[src/rtl/instr_fetch_unit.sv]
// instr_fetch_unit
// Instruction fetch stage sitting between the program memory port and decode.
// Holds the program counter and issues one word-addressed read at a time. It
// buffers each returned instruction with its PC in a small FIFO and hands them
// to decode over a valid/ready handshake. A redirect (pc_load) flushes the
// buffer and marks any request already on the bus as stale so its response is
// thrown away.
//
// Ports:
//   clk, reset                 clock, asynchronous active-high reset
//   enable                     allow new fetch requests to be issued
//   pc_load, pc_load_addr      one-cycle redirect strobe and target PC
//   mem_req_valid/ready/addr   read request channel to program memory
//   mem_resp_valid/data        read response, one per accepted request
//   instr_valid/ready          instruction handshake towards decode
//   instr_data, instr_pc       instruction at the FIFO head and its PC
//   busy                       a request is pending or outstanding
module instr_fetch_unit #(
  parameter int                 ADDR_W     = 8,
  parameter int                 INSTR_W    = 16,
  parameter int                 FIFO_DEPTH = 2,
  parameter logic [ADDR_W-1:0]  PC_RESET   = '0
) (
  input  logic               clk,
  input  logic               reset,
  input  logic               enable,
  input  logic               pc_load,
  input  logic [ADDR_W-1:0]  pc_load_addr,
  output logic               mem_req_valid,
  input  logic               mem_req_ready,
  output logic [ADDR_W-1:0]  mem_req_addr,
  input  logic               mem_resp_valid,
  input  logic [INSTR_W-1:0] mem_resp_data,
  output logic               instr_valid,
  input  logic               instr_ready,
  output logic [INSTR_W-1:0] instr_data,
  output logic [ADDR_W-1:0]  instr_pc,
  output logic               busy
);

  localparam int PTR_W = $clog2(FIFO_DEPTH);
  localparam int CNT_W = $clog2(FIFO_DEPTH) + 1;

  typedef enum logic [1:0] {
    IDLE = 2'd0,
    REQ  = 2'd1,
    WAIT = 2'd2
  } state_t;

  state_t             state;
  state_t             state_next;
  logic [ADDR_W-1:0]  pc;
  logic [ADDR_W-1:0]  req_addr;
  logic               stale;

  logic [INSTR_W-1:0] fifo_data [FIFO_DEPTH];
  logic [ADDR_W-1:0]  fifo_pc   [FIFO_DEPTH];
  logic [PTR_W-1:0]   rd_ptr;
  logic [PTR_W-1:0]   wr_ptr;
  logic [CNT_W-1:0]   count;

  logic issue;
  logic accept;
  logic resp;
  logic push;
  logic pop;

  // Only one request is ever in flight, so count < FIFO_DEPTH in IDLE already
  // reserves a slot for the response and the push can never overflow.
  assign issue  = (state == IDLE) && enable && (count < CNT_W'(FIFO_DEPTH)) && !pc_load;
  assign accept = (state == REQ) && mem_req_ready;
  assign resp   = (state == WAIT) && mem_resp_valid;
  // A response is dropped if it belongs to a pre-redirect request or if the
  // redirect arrives in the very same cycle.
  assign push   = resp && !stale && !pc_load;
  assign pop    = instr_valid && instr_ready;

  always_comb begin
    state_next = state;
    case (state)
      IDLE:    if (issue)          state_next = REQ;
      REQ:     if (accept)         state_next = WAIT;
      WAIT:    if (mem_resp_valid) state_next = IDLE;
      default:                     state_next = IDLE;
    endcase
  end

  always_ff @(posedge clk or posedge reset) begin
    if (reset) state <= IDLE;
    else       state <= state_next;
  end

  // The request address is latched at issue so it stays stable on the bus
  // even if a redirect changes pc while the request is still pending.
  always_ff @(posedge clk or posedge reset) begin
    if (reset) begin
      pc       <= PC_RESET;
      req_addr <= PC_RESET;
      stale    <= 1'b0;
    end else begin
      if (issue)
        req_addr <= pc;
      if (pc_load)
        pc <= pc_load_addr;
      else if (accept)
        pc <= pc + ADDR_W'(1);
      if (resp)
        stale <= 1'b0;
      else if (pc_load && (state != IDLE))
        stale <= 1'b1;
    end
  end

  always_ff @(posedge clk or posedge reset) begin
    if (reset) begin
      rd_ptr <= '0;
      wr_ptr <= '0;
      count  <= '0;
    end else if (pc_load) begin
      rd_ptr <= '0;
      wr_ptr <= '0;
      count  <= '0;
    end else begin
      if (push)
        wr_ptr <= wr_ptr + PTR_W'(1);
      if (pop)
        rd_ptr <= rd_ptr + PTR_W'(1);
      count <= count + CNT_W'(push) - CNT_W'(pop);
    end
  end

  // Storage needs no reset: it is only visible through the head while the
  // FIFO is non-empty.
  always_ff @(posedge clk) begin
    if (push) begin
      fifo_data[wr_ptr] <= mem_resp_data;
      fifo_pc[wr_ptr]   <= req_addr;
    end
  end

  assign mem_req_valid = (state == REQ);
  assign mem_req_addr  = req_addr;
  assign busy          = (state != IDLE);
  assign instr_valid   = (count != '0);
  assign instr_data    = instr_valid ? fifo_data[rd_ptr] : '0;
  assign instr_pc      = instr_valid ? fifo_pc[rd_ptr]   : '0;

endmodule
[config.mk]
export PLATFORM = ihp-sg13g2
export DESIGN_NAME = instr_fetch_unit
export DESIGN_NICKNAME = d
export VERILOG_FILES = /design/src/rtl/instr_fetch_unit.sv
export SDC_FILE = /design/constraint.sdc
export NUM_CORES = 1
export LEC_CHECK = 0
export BUFFER_PORTS_ARGS = -buffer_cell sg13g2_buf_2
export CAP_MARGIN = 20
export CORE_UTILIZATION = 55
export DETAILED_ROUTE_END_ITERATION = 10
export HOLD_SLACK_MARGIN = 0.03
export PLACE_DENSITY = 0.89
export RECOVER_POWER = 100
export SYNTH_ARGS = -nofsm -noshare
export SYNTH_HDL_FRONTEND = slang
export SYNTH_SLANG_ARGS = --single-unit
[constraint.sdc]
create_clock -name clk -period 1.25 [get_ports clk]
set_input_delay 0.0625 -clock clk [delete_from_list [all_inputs] [get_ports clk]]
set_output_delay 0.0625 -clock clk [all_outputs]
set_load 0.005 [all_outputs]
[After elaboration in Yosys (flattened, before gate mapping)]
Memory sizes are Yosys's and may differ from the RTL's.
Index checks and enable logic that the tools add are counted.
Word-level totals
  input port bits: 31
  memories: 2
  output and inout port bits: 35
  memory bits (writable): 48
  register bits: 23
  word-level logic and storage cells: 56
Operators by class
  muxes and demuxes: 17
  reduce and logical (&&, ||, !) cells: 19
  equality and inequality tests: 5
  add/subtract/negate cells: 5
  order comparisons: 1
Memory list
  fifo_data: depth 2, width 16, read ports 1, clocked after memory_dff 0, wr ports 1, RTL line 56  | logic [INSTR_W-1:0] fifo_data [FIFO_DEPTH];
  fifo_pc: depth 2, width 8, read ports 1, clocked after memory_dff 0, wr ports 1, RTL line 57  | logic [ADDR_W-1:0] fifo_pc [FIFO_DEPTH];
Operator list (count)
  2-to-1 mux 8 bit: 3
  2-to-1 mux 16 bit: 1
  nonzero test 2 bit: 6
  logical AND 1 bit: 9
  adder 8 x 1 -> 8 bit, second input constant: 1
  2-to-1 mux 1 bit: 8
  2-to-1 mux 2 bit: 4
  one-hot mux 2 bit (3 select lines): 1
  inequality test 2 bit, second input constant: 2
  AND reduction 3 bit: 1
  adder 1 bit, second input constant: 2
  adder 2 x 1 -> 2 bit: 1
  equality test 2 x 1 -> 1 bit, second input constant: 1
  equality test 2 bit, second input constant: 1
  logical NOT 1 bit: 2
  logical NOT 2 bit: 1
  < comparator 2 bit, second input constant: 1
  inequality test 2 x 1 -> 1 bit, second input constant: 1
  subtractor 2 x 1 -> 2 bit: 1

[Logic depth before layout (Yosys ltp)]
Gate-level depths: netlist of the first run.
  word-level depth: 7
  mapped depth: 5
  gate-level depth less buffers: 5

[Worst setup path after synthesis of the first run]
No wires, ideal clock.
  path type: register -> register
  start point: register state[0]
  end point: memory fifo_pc[0][0]
  setup time: 0.122 ns
  period minus slack after synthesis: 1.122 ns
  path slack: 0.128 ns
  cell stages (with the launch flop): 6
  required time: 1.128 ns
  path buffers: 2
  data arrival time: 1.000 ns
  path through: dfrbpq_1 -> nand3b_1 -> buf_4 -> nor4_2 -> buf_8 -> mux2_1
On the way
  cells in the longest elaborated chain, start to end: 6
RTL lines
  start: declaration: RTL line 50  | state_t state;
  start signal: assignment: RTL line 90  | else state <= state_next;
  equality test 2 bit: RTL line 72  | assign resp = (state == WAIT) && mem_resp_valid;
  logical AND 1 bit: RTL line 72
  logical AND 1 bit (2 in a row): RTL line 75  | assign push = resp && !stale && !pc_load;
  2-to-1 mux 1 bit: RTL line 135  | if (push) begin
  2-to-1 mux 1 bit (not written as such): RTL line 137  | fifo_pc[wr_ptr] <= req_addr;
  end: declaration: RTL line 57
Every way passes these cells.

[Final worst setup path of the first run]
  start point: register state[1]
  end point: memory fifo_data[1][6]
On the way
  cells in the longest elaborated chain, start to end: 6
RTL lines
  equality test 2 bit: RTL line 72
  logical AND 1 bit: RTL line 72
  logical AND 1 bit (2 in a row): RTL line 75
  2-to-1 mux 1 bit: RTL line 135
  2-to-1 mux 1 bit (not written as such): RTL line 136  | fifo_data[wr_ptr] <= mem_resp_data;
  end: declaration: RTL line 56
Every way passes these cells.

==> results of run 1 <==
## metal layers
metal   track usage [%]  share of wire, %
Metal2             22.6                57
Metal3             11.5                41
Metal4            0.167               2.5
Metal5                0             0.054
## layout make-up
| class | count | area share (%) |
|---|---|---|
| clock buffer | 17 | 4.93 |
| clock inverter | 9 | 0.616 |
| inverter | 7 | 0.479 |
| multi-input combinational | 194 | 29.1 |
| sequential | 71 | 43.8 |
| tie | 48 | 4.38 |
| timing repair buffer | 124 | 16.7 |
## timing repair
item | CTS | global route
resized for setup | 2 | 13
setup buffers | 0 | 2
pin swaps | 0 | 2
endpoints found under the setup margin | 15 | 44
hold buffers | 30 | 0
gates cloned | 0 | 0
hold endpoints to repair | 50 | 0
## worst max-delay path, cell delays in order (launching register included)
cell and delay [ps]:
dfrbpq_1 220, nand3b_1 180, nor4_2 160, buf_2 130
buf_1 170, mux2_2 210
## kinds of logic after synthesis
kind of cell / after synthesis
buffers and inverters: 23
flip-flops: 71
AO/OA/AOI/OAI: 38
XOR/XNOR: 11
multiplexers: 57
other: 1
AND/OR/NAND/NOR: 88
## where the power goes
group          internal, mW  switching, mW  total, mW
Clock                 0.986          0.633       1.62
Sequential             3.70          0.229       3.93
Combinational         0.421          0.257      0.678
## registers in the layout (all words and copies together), names as in the netlist
register / cells
stale: 1
fifo_data: 32
wr_ptr: 1
count: 2
mem_req_addr: 8
pc: 8
rd_ptr: 1
state: 2
fifo_pc: 16
## path summary, 6_finish.rpt
kind | cells past startpoint | end
setup / recovery | 5 | fifo_data[1][6]$_DFFE_PP_
hold / removal | 4 | mem_req_addr[3]$_DFFE_PP0P_
setup reg to reg | 5 | fifo_data[1][6]$_DFFE_PP_
hold reg to reg | 1 | fifo_data[0][12]$_DFFE_PP_
max in group asynchronous | 4 | mem_req_addr[5]$_DFFE_PP0P_
min in group asynchronous | 3 | pc[2]$_DFFE_PP0P_
## through the flow
stage          power, mW  hold slack (ps)
2_1_floorplan       4.32              144
3_3_place_gp        4.54              220
3_5_place_dp        4.59              226
4_1_cts             6.26              202
5_1_grt             6.48              223
6_report            6.23              214
## layout by cell type, fill, tap and decap left out
master	Yosys	layout
a21oi_1	26	26
and3_1	1	1
buf_1	10	24
buf_2	0	67
buf_4	1	3
buf_8	5	17
dfrbpq_1	71	68
dfrbpq_2	0	3
dlygate4sd3_1	0	30
inv_1	7	16
mux2_1	49	49
mux2_2	8	8
nand2_1	36	36
nand2b_1	27	27
nand3_1	1	1
nand3b_1	2	2
nand4_1	1	1
nor2_1	9	9
nor3_1	6	6
nor4_1	2	2
nor4_2	2	2
o21ai_1	12	12
or2_1	1	1
tiehi	1	48
xnor2_1	9	9
xor2_1	2	2
==> summary.md, run 1 <==
| Metric | Value |
|---|---|
| FF+latch count, synth | 71 |
| Ant diodes | 0 |
| Dpl ws | 55.5 ps |
| Total of max-cap violations | 0 |
| HP Class | in -> reg |
| Nets | 494 |
| CP startpoint | state[1]$_DFFE_PP0P_ |
| Part of the cycle the worst path needs | 94.2% |
| VDD IR max | 9130 µV |
| CTS sink count | 71 |
| Clock-pin transition on the worst setup and hold timing paths | 30 ps |
| Minimum clock period | 1180 ps |
| Layout area overhead | 31.6% |
| Register area | 0.00348 mm² |
| Startpoint Class | flip-flop |
| Die area | 0.0195 mm² |
| Most frequent cells after synthesis | 71 x dfrbpq_1, 49 x mux2_1, 36 x nand2_1 |
| DR pass1 iterations | 4 |
| Footprint of the multi-input gates | 0.00231 mm² |
| Buffers on Ports | 65 |
| Routed wl Metal4 | 278 µm |
| Longest Clk Path Bufs | 2 |
| Post-Route WL | 11000 µm |
| Slew margin rel. | 90.3% |
| Core Box Area | 0.0106 mm² |
| Leak | 226 nW |
| Placer congestion estimate | 0.511 |
| Clock H-tree levels | 4 |
| Initial DRC count | 139 |
| Ports | 66 |
| Failing checks | fanout limit |
| Crit path DAT | 1400 ps |
| Initial Utilization | 56.8% |
| WL Metal3 | 4510 µm |
| Final setup TNS | 0 ps |
| Count leader, synth | dfrbpq_1 |
| Metal2 Wirelength | 6250 µm |
| Seq/Total Area, Yosys | 57.6% |
| Fin cells | 470 |
| GRT overflow | 0 |
| Area after DPL | 0.00699 mm² |
| Simple-Gate Fraction of Synth Area | 12.6% |
| Reg-to-Reg Start | state[1]$_DFFE_PP0P_ |
| Mean Syn Cell Area | 20.9 µm² |
| Mux cell area share after synthesis | 17.4% |
| Die Y | 140 µm |
| Kind of critical path | reg -> reg |
| Design Area, Final | 0.00795 mm² |
| Fillcell total | 445 |
| Die Wd | 140 µm |
| Initial antenna violation count | 0 |
| GR Util All Layers | 8.22% |
| Well Taps | 0 |
| Fraction of layout cells with a size suffix above 1 | 21.3% |
| Largest family of logic cells by synthesized area | multiplexers |
| Yosys top cell by area | dfrbpq_1 |
| First-pass GRT wire length | 17500 µm |
| Max Fclk | 0.850 GHz |
| Endpoint class of the critical path | flip-flop |
| Pins over their fanout limit | 1 |
| Worst Max-Slew Pin Slew | 243 ps |
| Compound-cell area share of the yosys netlist | 5.71% |
| Clk Tree Root Cell | buf_4 |
| # placed instances | 412 |
| R2R Setup Slk | 70 ps |
| Top cells by area, synth | dfrbpq_1 58%, mux2_1 15%, nand2_1 4.3%, nand2b_1 4.1%, a21oi_1 3.9% |
| Yosys top cell area share | 57.6% |
| Final setup fails | 0 |
| Via count | 2471 |
| DR WL/cell | 23.5 µm |
| Vias in the first global route | 2652 |
| Vias per cell | 5.26 |
| Post-synthesis xor/xnor area fraction | 2.64% |
| Clock Latency Late Sink | 340 ps |
| Post-DP HPWL | 7930 µm |
| Final hold viol count | 0 |
| Setup Skew | 5.81 ps |
| WP data required | 1470 ps |
| Mapped Cells | 289 |
| Slew Limit Fails | 0 |
| Final worst slack | 73.0 ps |
| Residual DRC | 0 |
| CTS Buf Count | 17 |
| Status | complete, but fails checks |
| Final core occ | 74.8% |
| Synth Cell Area | 0.00604 mm² |
| CTS tree | built |
| Hold wc startpoint | enable |
| Post-route ant nets | 0 |
| Power Density | 784 mW/mm² |
| Netlist cell types | 23 |
| Synth Flop Type | dfrbpq_1 |
| Worst-path fanout max | 5 |
| Synth warnings | 1 |
| Row cnt | 27 |
| Largest net degree at the start of global routing | 17 |
Note: power is estimated with default switching activity, not from simulation.
==> run 2, diff against run 1 <==
--- a/config.mk
+++ b/config.mk
@@ -5,12 +5,12 @@
 export SDC_FILE = /design/constraint.sdc
 export NUM_CORES = 1
 export LEC_CHECK = 0
-export BUFFER_PORTS_ARGS = -buffer_cell sg13g2_buf_2
 export CAP_MARGIN = 20
-export CORE_UTILIZATION = 55
+export CORE_UTILIZATION = 59
 export DETAILED_ROUTE_END_ITERATION = 10
+export DONT_BUFFER_PORTS = 1
 export HOLD_SLACK_MARGIN = 0.03
-export PLACE_DENSITY = 0.89
+export PLACE_DENSITY = 0.87
 export RECOVER_POWER = 100
 export SYNTH_ARGS = -nofsm -noshare
 export SYNTH_HDL_FRONTEND = slang
==> summary.md, run 2 (synthesized netlist as in run 1, its figures left out) <==
| Metric | Value |
|---|---|
| Status | complete, but fails checks (unchanged) |
| Failing checks | fanout limit (unchanged) |
| Total of max-cap violations | 0 (unchanged) |
| Leak | 213 nW (was 226 nW) |
| Metal4 Usage GRT | 0% (was 0.167%) |
| Post-DP HPWL | 7380 µm (was 7930 µm) |
| Max FFs per register | 32 (unchanged) |
| Vias per cell | 5.66 (was 5.26) |
| Switching pwr | 1.07 mW (was 1.12 mW) |
| Fin cells | 403 (was 470) |
| Footprint of the multi-input gates | 0.00232 mm² (was 0.00231 mm²) |
| Placer congestion estimate | 0.497 (was 0.511) |
| GR Util All Layers | 7.92% (was 8.22%) |
| Flop pwr share | 64.5% (was 63.1%) |
| Reg-to-Reg Start | state[1]$_DFFE_PP0P_ (unchanged) |
| Grt peak-use layer | Metal2 (unchanged) |
| CTS sink count | 71 (unchanged) |
| Clk network pwr share | 26.1% (was 26.0%) |
| Pins over their fanout limit | 1 (unchanged) |
| Final setup fails | 0 (unchanged) |
| Vias in the first global route | 2346 (was 2652) |
| Metal3 usage | 11.6% (was 11.5%) |
| Nets | 427 (was 494) |
| DR pass1 iterations | 5 (was 4) |
| Most common cell after layout, fill and taps aside | dfrbpq_1 (unchanged) |
| Ports | 66 (unchanged) |
| Initial Utilization | 61.0% (was 56.8%) |
| Power Density | 832 mW/mm² (was 784 mW/mm²) |
| Die Y | 136 µm (was 140 µm) |
| Largest net degree at the start of global routing | 24 (was 17) |
| FF-to-FF path depth | 5 (unchanged) |
| Post-route ant nets | 0 (unchanged) |
| WP data required | 1190 ps (was 1470 ps) |
| Slew margin rel. | 89.2% (was 90.3%) |
| Biggest register | fifo_data (unchanged) |
| Fraction of layout cells with a size suffix above 1 | 9.68% (was 21.3%) |
| Slew Limit Fails | 0 (unchanged) |
| Longest Clk Path Bufs | 2 (unchanged) |
| Clock-pin transition on the worst setup and hold timing paths | 30 ps (about the same) |
| Row cnt | 26 (was 27) |
| Initial DRC count | 176 (was 139) |
| Max Fclk | 0.859 GHz (was 0.850 GHz) |
| R2R Setup Slk | 110 ps (was 70 ps) |
| Part of the cycle the worst path needs | 93.2% (was 94.2%) |
| Worst Max-Slew Pin Slew | 271 ps (was 243 ps) |
| Metal2 Use GR | 21.2% (was 22.6%) |
| CTS Buf Count | 17 (unchanged) |
| CTS tree | built (unchanged) |
| Clock Latency Late Sink | 330 ps (was 340 ps) |
| Buffers on Ports | 0 (was 65) |
| Via count | 2280 (was 2471) |
| DR WL/cell | 25.8 µm (was 23.5 µm) |
| Layout area overhead | 21.8% (was 31.6%) |
| Register area | 0.00348 mm² (about the same) |
| Post-Route WL | 10400 µm (was 11000 µm) |
| Minimum clock period | 1160 ps (was 1180 ps) |
| # placed instances | 344 (was 412) |
| Critical Path Sink | instr_data[8] (was fifo_data[1][6]$_DFFE_PP_) |
| Ant diodes | 0 (unchanged) |
| Die area | 0.0185 mm² (was 0.0195 mm²) |
| Final setup TNS | 0 ps (unchanged) |
| Final hold viol count | 0 (unchanged) |
| Worst-path fanout max | 8 (was 5) |
| Combinational power share | 9.4% (was 10.9%) |
| VDD IR max | 9560 µV (was 9130 µV) |
| RSZ-0062 raised after global routing | no |
| Die Wd | 136 µm (was 140 µm) |
| Startpoint Class | flip-flop (unchanged) |
| CP startpoint | count[1]$_DFF_PP0_ (was state[1]$_DFFE_PP0P_) |
| FF-to-FF End | fifo_pc[0][6]$_DFFE_PP_ (was fifo_data[1][6]$_DFFE_PP_) |
| GRT overflow | 0 (unchanged) |
| First-pass GRT wire length | 16000 µm (was 17500 µm) |
| HP Class | in -> reg (unchanged) |
| Fillcell total | 400 (was 445) |
| Core Box Area | 0.00991 mm² (was 0.0106 mm²) |
| Kind of critical path | reg -> out (was reg -> reg) |
| Largest registers | fifo_data x32, fifo_pc x16 (unchanged) |
| Switching part of the total | 17.5% (was 18.0%) |
| Internal power | 5.05 mW (was 5.11 mW) |
| Endpoint class of the critical path | output port (was flip-flop) |
| Most frequent cells in the layout | 71 x dfrbpq_1, 49 x mux2_1, 48 x tiehi (was 68 x dfrbpq_1, 67 x buf_2, 49 x mux2_1) |
| Clock H-tree levels | 4 (unchanged) |
| Residual DRC | 0 (unchanged) |
| Setup Skew | 6.81 ps (was 5.81 ps) |
| Crit path DAT | 1100 ps (was 1400 ps) |
| Postcts setup bufs | 0 (unchanged) |
| Pwr Total | 6.12 mW (was 6.23 mW) |
| Clk Tree Root Cell | buf_4 (unchanged) |
| Initial antenna violation count | 0 (unchanged) |
| Well Taps | 0 (unchanged) |
==> run 2: changes by cell type in the layout (fill, tap and decap cells not counted), sizes merged <==
cell	change
dlygate4sd3	-1
dlygate4sd2	+1
buf	-67
==> run 2: per-layer routing <==
metal	vias to the layer above	wire length, µm
Metal5	-	0
Metal4	0	270
Metal3	54	4210
Metal2	1012	5890
Metal1	1214	-
==> run 2: power groups by stage <==
| stage | clock network [mW] | registers [mW] | logic, mW |
|---|---|---|---|
| floorplan | 0 | 3.88 | 0.436 |
| global placement | 0 | 3.97 | 0.457 |
| detailed placement | 0 | 3.99 | 0.483 |
| CTS | 1.62 | 3.96 | 0.562 |
| global route | 1.74 | 4.00 | 0.639 |
| finish | 1.60 | 3.95 | 0.577 |
==> run 2: area by class of cell <==
class	count	share of cell area (%)
sequential	71	47.3
multi-input combinational	194	31.5
timing repair buffer	57	9.99
clock buffer	17	5.33
tie	48	4.74
clock inverter	9	0.666
inverter	7	0.518
==> run 2: repair_timing <==
item,in CTS,in global routing
hold buffers,30,0
gates resized for setup,1,7
endpoints found under the setup margin,20,59
endpoints found under the hold margin,51,0
==> run 2: worst min-delay path by stage <==
stage / startpoint / endpoint / slack [ps] / cells past startpoint
floorplan: mem_resp_valid / state[1]$_DFFE_PP0P_ / 140 / 1
global placement: pc_load / count[0]$_DFF_PP0_ / 130 / 1
detailed placement: pc_load / count[0]$_DFF_PP0_ / 130 / 1
CTS: mem_req_ready / pc[2]$_DFFE_PP0P_ / 60 / 4
global route: mem_req_ready / pc[1]$_DFFE_PP0P_ / 70 / 4
finish: mem_req_ready / pc[1]$_DFFE_PP0P_ / 80 / 4
==> run 2: metrics by stage <==
stage	setup WS [ps]	hold slack (ps)	area [µm²]	util (%)
final	85.4	78.5	7360	74.2
after global routing	8.92	74.2	7360	74.2
after CTS	32.8	59.9	7320	73.9
after detailed placement	110	132	6390	64.5
after floorplan	128	144	6380	-
after global placement	146	131	6390	64.5
==> run 2: critical path: stages, from the launching register on <==
cell	delay, ps
dfrbpq_1	240
nor2_2	220
buf_1	220
a21oi_1	100
